[config.mk]
export PLATFORM = ihp-sg13g2
export DESIGN_NAME = tx_framer
export DESIGN_NICKNAME = d
export VERILOG_FILES = /design/src/rtl/tx_framer.sv
export SDC_FILE = /design/constraint.sdc
export NUM_CORES = 2
export LEC_CHECK = 0
export CORE_ASPECT_RATIO = 1.75
export CORE_MARGIN = 35
export CORE_UTILIZATION = 55
export CTS_CLUSTER_SIZE = 6
export DETAILED_ROUTE_END_ITERATION = 8
export DONT_BUFFER_PORTS = 1
export GPL_TIMING_DRIVEN = 0
export PLACE_DENSITY = 0.74
export SETUP_SLACK_MARGIN = 0.15
export SLEW_MARGIN = 30
export SYNTH_ARGS = -nofsm -noshare
export SYNTH_HDL_FRONTEND = slang
export SYNTH_SLANG_ARGS = --single-unit
[constraint.sdc]
create_clock -name clk -period 3.1 [get_ports clk]
set_input_delay 0.155 -clock clk [delete_from_list [all_inputs] [get_ports clk]]
set_output_delay 0.155 -clock clk [all_outputs]
set_load 0.02 [all_outputs]
[src/rtl/tx_framer.sv]
// Store-and-forward transmit framer: buffers a whole frame, then streams it to the MAC
// with a valid/ready handshake, padding short frames out to MIN_FRM beats.
module tx_framer #(
    parameter int unsigned       DATA_W   = 8,
    parameter int unsigned       DEPTH    = 256,
    parameter int unsigned       LEN_W    = 16,
    parameter int unsigned       MIN_FRM  = 64,
    parameter logic [DATA_W-1:0] PAD_BYTE = '0
) (
    input  logic              clk,
    input  logic              rst,
    input  logic [DATA_W-1:0] tx_data,
    input  logic              tx_data_valid,
    input  logic [LEN_W-1:0]  frm_len,
    output logic              in_ready,
    output logic [DATA_W-1:0] tx_data_o,
    output logic              valid_flag,
    input  logic              tx_mac_ready,
    output logic              last_byte,
    output logic              frm_err
);

    localparam int unsigned      AW     = (DEPTH > 1) ? $clog2(DEPTH) : 1;
    localparam logic [LEN_W-1:0] MinLen = LEN_W'(MIN_FRM);
    localparam logic [LEN_W-1:0] MaxLen = LEN_W'(DEPTH);

    typedef enum logic [1:0] {StIdle, StLoad, StSend, StPad} state_e;

    state_e            state_q, state_d;
    logic [LEN_W-1:0]  wr_cnt_q, wr_cnt_d;
    logic [LEN_W-1:0]  rd_cnt_q, rd_cnt_d;
    logic [LEN_W-1:0]  len_q, len_d;
    logic              frm_err_q, frm_err_d;
    logic              wr_en;
    logic [LEN_W-1:0]  wr_nxt;
    logic              data_last;
    logic              pad_last;
    logic [DATA_W-1:0] mem [DEPTH];

    assign wr_nxt    = wr_cnt_q + 1'b1;
    assign data_last = (rd_cnt_q == len_q - 1'b1);
    assign pad_last  = (rd_cnt_q == MinLen - 1'b1);
    assign frm_err   = frm_err_q;

    always_comb begin
        state_d    = state_q;
        wr_cnt_d   = wr_cnt_q;
        rd_cnt_d   = rd_cnt_q;
        len_d      = len_q;
        frm_err_d  = 1'b0;
        wr_en      = 1'b0;
        in_ready   = 1'b0;
        valid_flag = 1'b0;
        tx_data_o  = '0;
        last_byte  = 1'b0;
        unique case (state_q)
            StIdle: begin
                in_ready = 1'b1;
                if (tx_data_valid) begin
                    if (frm_len == '0 || frm_len > MaxLen) begin
                        frm_err_d = 1'b1;
                    end else begin
                        wr_en    = 1'b1;
                        len_d    = frm_len;
                        wr_cnt_d = LEN_W'(1);
                        state_d  = (frm_len == LEN_W'(1)) ? StSend : StLoad;
                    end
                end
            end
            StLoad: begin
                in_ready = 1'b1;
                if (tx_data_valid) begin
                    wr_en    = 1'b1;
                    wr_cnt_d = wr_nxt;
                    if (wr_nxt == len_q) state_d = StSend;
                end
            end
            StSend: begin
                valid_flag = 1'b1;
                tx_data_o  = mem[rd_cnt_q[AW-1:0]];
                last_byte  = data_last && (len_q >= MinLen);
                if (tx_mac_ready) begin
                    rd_cnt_d = rd_cnt_q + 1'b1;
                    if (data_last) begin
                        if (len_q >= MinLen) begin
                            state_d  = StIdle;
                            rd_cnt_d = '0;
                            wr_cnt_d = '0;
                        end else begin
                            state_d = StPad;
                        end
                    end
                end
            end
            StPad: begin
                // rd_cnt keeps counting total beats so the pad stops at MIN_FRM
                valid_flag = 1'b1;
                tx_data_o  = PAD_BYTE;
                last_byte  = pad_last;
                if (tx_mac_ready) begin
                    rd_cnt_d = rd_cnt_q + 1'b1;
                    if (pad_last) begin
                        state_d  = StIdle;
                        rd_cnt_d = '0;
                        wr_cnt_d = '0;
                    end
                end
            end
            default: state_d = StIdle;
        endcase
    end

    always_ff @(posedge clk or posedge rst) begin
        if (rst) begin
            state_q   <= StIdle;
            wr_cnt_q  <= '0;
            rd_cnt_q  <= '0;
            len_q     <= '0;
            frm_err_q <= 1'b0;
        end else begin
            state_q   <= state_d;
            wr_cnt_q  <= wr_cnt_d;
            rd_cnt_q  <= rd_cnt_d;
            len_q     <= len_d;
            frm_err_q <= frm_err_d;
        end
    end

    // Buffer is deliberately not reset
    always_ff @(posedge clk) begin
        if (wr_en) mem[wr_cnt_q[AW-1:0]] <= tx_data;
    end

endmodule

# Word level (Yosys, flattened, before mapping)
# Memory sizes are Yosys's and may differ from the RTL's.
# Index checks and enable logic that the tools add are counted.
dict set report word_totals {
  reg_bits 51
  latch_bits 0
  ram_bits 2048
  rom_bits 0
  input_bits 28
  output_inout_bits 12
  wordCells 78
  mem_count 1
}
# memory words width rd rd_ports_with_merged_regs write_ports line
set mem_list {}
lappend mem_list {mem 256 8 1 0 1 38} ;# logic [DATA_W-1:0] mem [DEPTH];
dict set report classes {
  addsub 3
  mul 0
  div_mod_pow 0
  n_lt_le_gt_ge 2
  n_eq_ne 16
  n_shift 0
  muxes 39
  bitwise_logic 1
  n_reduce_logical 11
}
# cell n
set ops {}
lappend ops {{16-bit 2-to-1 mux} 13}
lappend ops {{16-bit case mux with 4 select lines} 1}
lappend ops {{16-bit by 1-bit adder with 16-bit output, second input constant} 2}
lappend ops {{16-bit == test} 2}
lappend ops {{16-bit case mux with 2 select lines} 1}
lappend ops {{2-bit 2-to-1 mux} 10}
lappend ops {{2-bit inequality test, second input constant} 9}
lappend ops {{16-bit by 1-bit == test with 1-bit output, second input constant} 1}
lappend ops {{16-bit by 6-bit == test with 1-bit output, second input constant} 1}
lappend ops {{16-bit by 7-bit >= comparator with 1-bit output, second input constant} 1}
lappend ops {{16-bit by 9-bit > comparator with 1-bit output, second input constant} 1}
lappend ops {{16-bit logical NOT} 1}
lappend ops {{8-bit AND reduction} 2}
lappend ops {{16-bit by 1-bit subtractor with 16-bit output, second input constant} 1}
lappend ops {{1-bit 2-to-1 mux} 10}
lappend ops {{8-bit 2-to-1 mux} 1}
lappend ops {{2-bit case mux with 4 select lines} 1}
lappend ops {{3-bit AND reduction} 2}
lappend ops {{2-bit == test, second input constant} 2}
lappend ops {{1-bit case mux with 2 select lines} 2}
lappend ops {{2-bit OR reduction} 2}
lappend ops {{2-bit by 1-bit == test with 1-bit output, second input constant} 1}
lappend ops {{2-bit logical NOT} 1}
lappend ops {{2-bit nonzero test} 1}
lappend ops {{3 further kinds} 3}

# Depth between registers and ports, before layout
dict set report logic_depth {
  ltp_word 7
  ltp_mapped 14
  depth_no_buf 8
}

# Least setup slack after synthesis
# Ideal clock, no wire load.
dict set report synth_path {
  path_type {reg-to-output}
  from {reg rd_cnt_q[0]}
  to {out tx_data_o[6]}
  t_arrival_ns 1.548
  required_time_ns 2.945
  setup_slack_ns 1.397
  path_stages_with_launch 10
  n_path_buf 4
  cell_sequence {dfrbpq_1 > buf_4 > buf_8 > buf_4 > buf_2 > mux4_1 > mux4_1 > mux4_1 > nand3_1 > nand3b_1}
}
dict set report synth_via {
  elab_chain_cells 2
}
# element line
set synth_rtl {}
lappend synth_rtl {{start, declared} 31} ;# logic [LEN_W-1:0] rd_cnt_q, rd_cnt_d;
lappend synth_rtl {{start signal, assigned} 123} ;# rd_cnt_q <= rd_cnt_d;
lappend synth_rtl {{memory read 256 x 8 bit} --}
lappend synth_rtl {{8-bit 2-to-1 mux} 56} ;# unique case (state_q)
lappend synth_rtl {{end, declared} 16} ;# output logic [DATA_W-1:0] tx_data_o,
# Every way passes these cells.

# Worst setup path in the final report
dict set report layout_path {
  from {reg rd_cnt_q[2]}
  to {out tx_data_o[7]}
}
# Same word-level chain as after synthesis.

==> metrics.md <==
| Metric | Value |
|---|---|
| Filler Cells Inserted | about 13000 |
| IO buf count | 0 |
| Layout Nets | 10100 |
| Final GP Congestion | 0.655 |
| HPWL after DPL | just over 500000 um |
| Die span in x | 508 um |
| CP delay by family, top | simple AND/OR/NAND/NOR gates |
| RSZ-0062 raised after global routing | yes |
| Most area-consuming cells after synthesis | dfrbpq_1 (56%), mux2_1 (21%), mux4_1 (11%) |
| Max-slew headroom | ~65% |
| Fin Hold WS | 0.197 ns |
| Violated checks | fanout limit, setup timing |
| Fin worst setup slack | -0.210 ns |
| Final Hold Fails | 0 |
| Routed wire length | 672000 um |
| Synth top area share | a little under three fifths |
| Worst-Margin Slew | ~0.9 ns |
| CTS tree | built |
| Mapped cell area | 0.184 mm2 |
| Die area | 0.424 mm2 |
| Well Taps | 0 |
| Max Root-Sink Buffers | 4 |
| Largest net degree at the start of global routing | 9 |
| CP arrival | 3.16 ns |
| H-tree levels | 6 |
| Vias post-DR | 77500 |
| Post-DRT Antenna Nets | 0 |
| Max-cap viol count | 0 |
| Metal3 routed WL | 243000 um |
| Share of post-route cells with drive strength above 1 | 14.3% |
| CP Capture Type | output port |
| Worst path bufs/invs | 7 |
| Setup-failing EPs final | 7 |
| Ys Warns | 1 |
| Crit-path slowest cell | nand3b_1 |
| Largest stage delay, worst path | between 0.4 and 0.5 ns |
| Max-fanout violation count | 1 |
| Worst Clk Skew | about 0.014 ns |
| Pwr Total | 100 mW |
| Pwr Density | roughly 430 mW/mm2 |
| Worst-path clk slew | around 0.020 ns |
| Worst Path Max Fanout | 8 |
| Post-DR vias/cell | 7.67 |
| Pre-CTS setup slack | -3.47 ns |
| Setup TNS | -0.884 ns |
| Peak VDD IR | 0.0122 V |
| TritonRoute pass-1 iters | 6 |
| Worst skew pair latency | about 0.44 ns |
| Drt first-iter violations | 11000 |
| Clk sinks | 2099 |
| Commonest cells in the netlist | mux2_1 (2157), dfrbpq_1 (2099), mux4_1 (510), buf_1 (315), nand2_1 (260) |
| Residual overflow from global routing | 0 |
| Sequential share of the synthesized area | 55.8% |
| WL Metal4 | 134000 um |
| Number of I/O pins | 40 |
| Core area | ~0.33 mm2 |
| Area grow syn2layout | 26.5% |
| DRC | 0 |
| Vias in the first global route | 71100 |
| Leak pwr | around 8300 nW |
| Crit path launch type | register |
| Max Fclk | 302 MHz |
| Netlist cell types | 42 |
| Critical-path cell list | buf_8 -> buf_16 -> buf_16 -> buf_4 -> buf_16 -> buf_8 -> buf_8 -> mux4_1 -> nand2b_1 -> a221oi_1 -> nand4_1 -> nand4_1 -> nand3b_1 |
| Height of the chip | 836 um |
| Area leader, netlist | dfrbpq_1 |
| Rows | 201 |
| CP Class | reg -> out |
| Primary FF master, synth | dfrbpq_1 |
| Post-Synthesis Cells | 6938 |
| WP data required | roughly 2.9 ns |
| First-pass GRT wire length | about 850000 um |
| DR WL/cell | 66.5 um |
| Clock period minus final worst setup slack | 3.31 ns |
| Run status | finished with violations |
| GRT Overall Usage | 19.6% |
| Worst Hold Class | in -> reg |
| Initial antenna violation count | 33 |
| Tcrit/Tclk final | 107% |
| WL Metal2 | around 280000 um |
| Inserted Clock Buffers | 423 |
| Initial Util | 55.5% |
| Top-count cell post-synth | mux2_1 |
| Clk Tree Root Cell | buf_16 |
| Final core utilization | a little over two thirds |
| Seq cells post-synth | 2099 |
| Slew Viols, Final | 0 |
| Post-Syn Area per Cell | 26.6 um2 |
[placed cells by master (no fill, tap or decap), types with 14 or more instances in the layout]
cell type / count
nand2_2: 71
a22oi_1: 54
buf_4: 232
mux2_1: 2147
a221oi_1: 58
o21ai_1: 135
nand3_1: 65
inv_1: 27
buf_8: 256
buf_16: 622
or2_1: 14
buf_2: 184
tiehi: 2048
and2_1: 61
nand4_1: 41
dfrbpq_1: 2097
nor3_1: 55
nor2b_1: 31
xnor2_1: 29
nor4_1: 23
nor2_2: 16
nand2_1: 251
nand2b_1: 106
a21o_1: 16
mux4_1: 510
nor2_1: 98
xor2_1: 15
buf_1: 671
a21oi_1: 52
[tightest hold or removal path, delay by kind of cell]
kind             cells  cell delay (ns)
AO/OA/AOI/OAI        3             0.26
AND/OR/NAND/NOR      3             0.17
[routing by layer]
layer / part of all wire [%] / vias to the layer above / GRT usage [%]
Metal3: 36 / 6742 / 25.9
Metal2: 42 / 38200 / 43.9
Metal1: - / 31800 / -
Metal5: 1.7 / - / 0.815
Metal4: 20 / 771 / 10.4
[per-stage QoR]
step	instances	instance area [um2]
floorplan	8985	199000
global placement	8985	199000
detailed placement	9447	203000
CTS	10100	232000
global route	10100	233000
finish	10100	233000
[layout make-up]
cell class | instances | area, um2 | area share (%)
repair buffers | 655 | 10200 | 4.35
flip-flops and latches | 2099 | 103000 | 44.1
tie cells | 2048 | 14900 | 6.37
clock inverters | 1 | 5.44 | 0.00233
diodes | 8 | 43.5 | 0.0187
clock buffers | 457 | 20700 | 8.89
multi-input cells | 3942 | 71000 | 30.4
inverters | 30 | 171 | 0.0731
plain buffers | 866 | 13500 | 5.78
[cell families after synthesis]
logic type             after synthesis  share of synthesized area, %
AND/OR/NAND/NOR                    899                          4.33
other                                1                       0.00394
buffers and inverters              896                          5.85
AO/OA/AOI/OAI                      331                          1.89
multiplexers                      2668                          31.8
XOR/XNOR                            44                         0.346
flip-flops                        2099                          55.8
[path summary, 6_finish.rpt]
path | cells after the start | from | end | slack, ns
setup / recovery | 13 | rd_cnt_q[2]$_DFFE_PP0P_ | tx_data_o[7] | -0.21
hold / removal | 6 | frm_len[14] | state_q[0]$_DFFE_PP0P_ | 0.20
setup reg to reg | 14 | state_q[1]$_DFFE_PP0P_ | mem[140][5]$_DFFE_PP_ | 0.33
hold reg to reg | 1 | mem[130][6]$_DFFE_PP_ | mem[130][6]$_DFFE_PP_ | 0.31
max in group asynchronous | 6 | rst | len_q[3]$_DFFE_PP0P_ | 1.86
min in group asynchronous | 3 | rst | wr_cnt_q[5]$_DFFE_PP0P_ | 0.35
[sequential cells by signal, indices dropped and copies added, names as in the netlist]
signal	flops
state_q	2
len_q	16
wr_cnt_q	16
frm_err	1
mem	2048
rd_cnt_q	16
[report_power, final]
group          total, mW  switching, mW  internal, mW
Combinational       31.5           17.0          14.4
Clock               31.2           9.80          21.4
Sequential          37.4          0.150          37.3
Total                100           27.0          73.1
[timing repair]
action                     4_1_cts  5_1_grt
setup buffers                  148       32
setup endpoints to repair      174      263
resized for setup              898       60
cloned                           0        0
hold endpoints to repair        21        0
hold buffers                    13        0
pin swaps                       73       47
No activity file was read; power rests on OpenSTA's default activity.
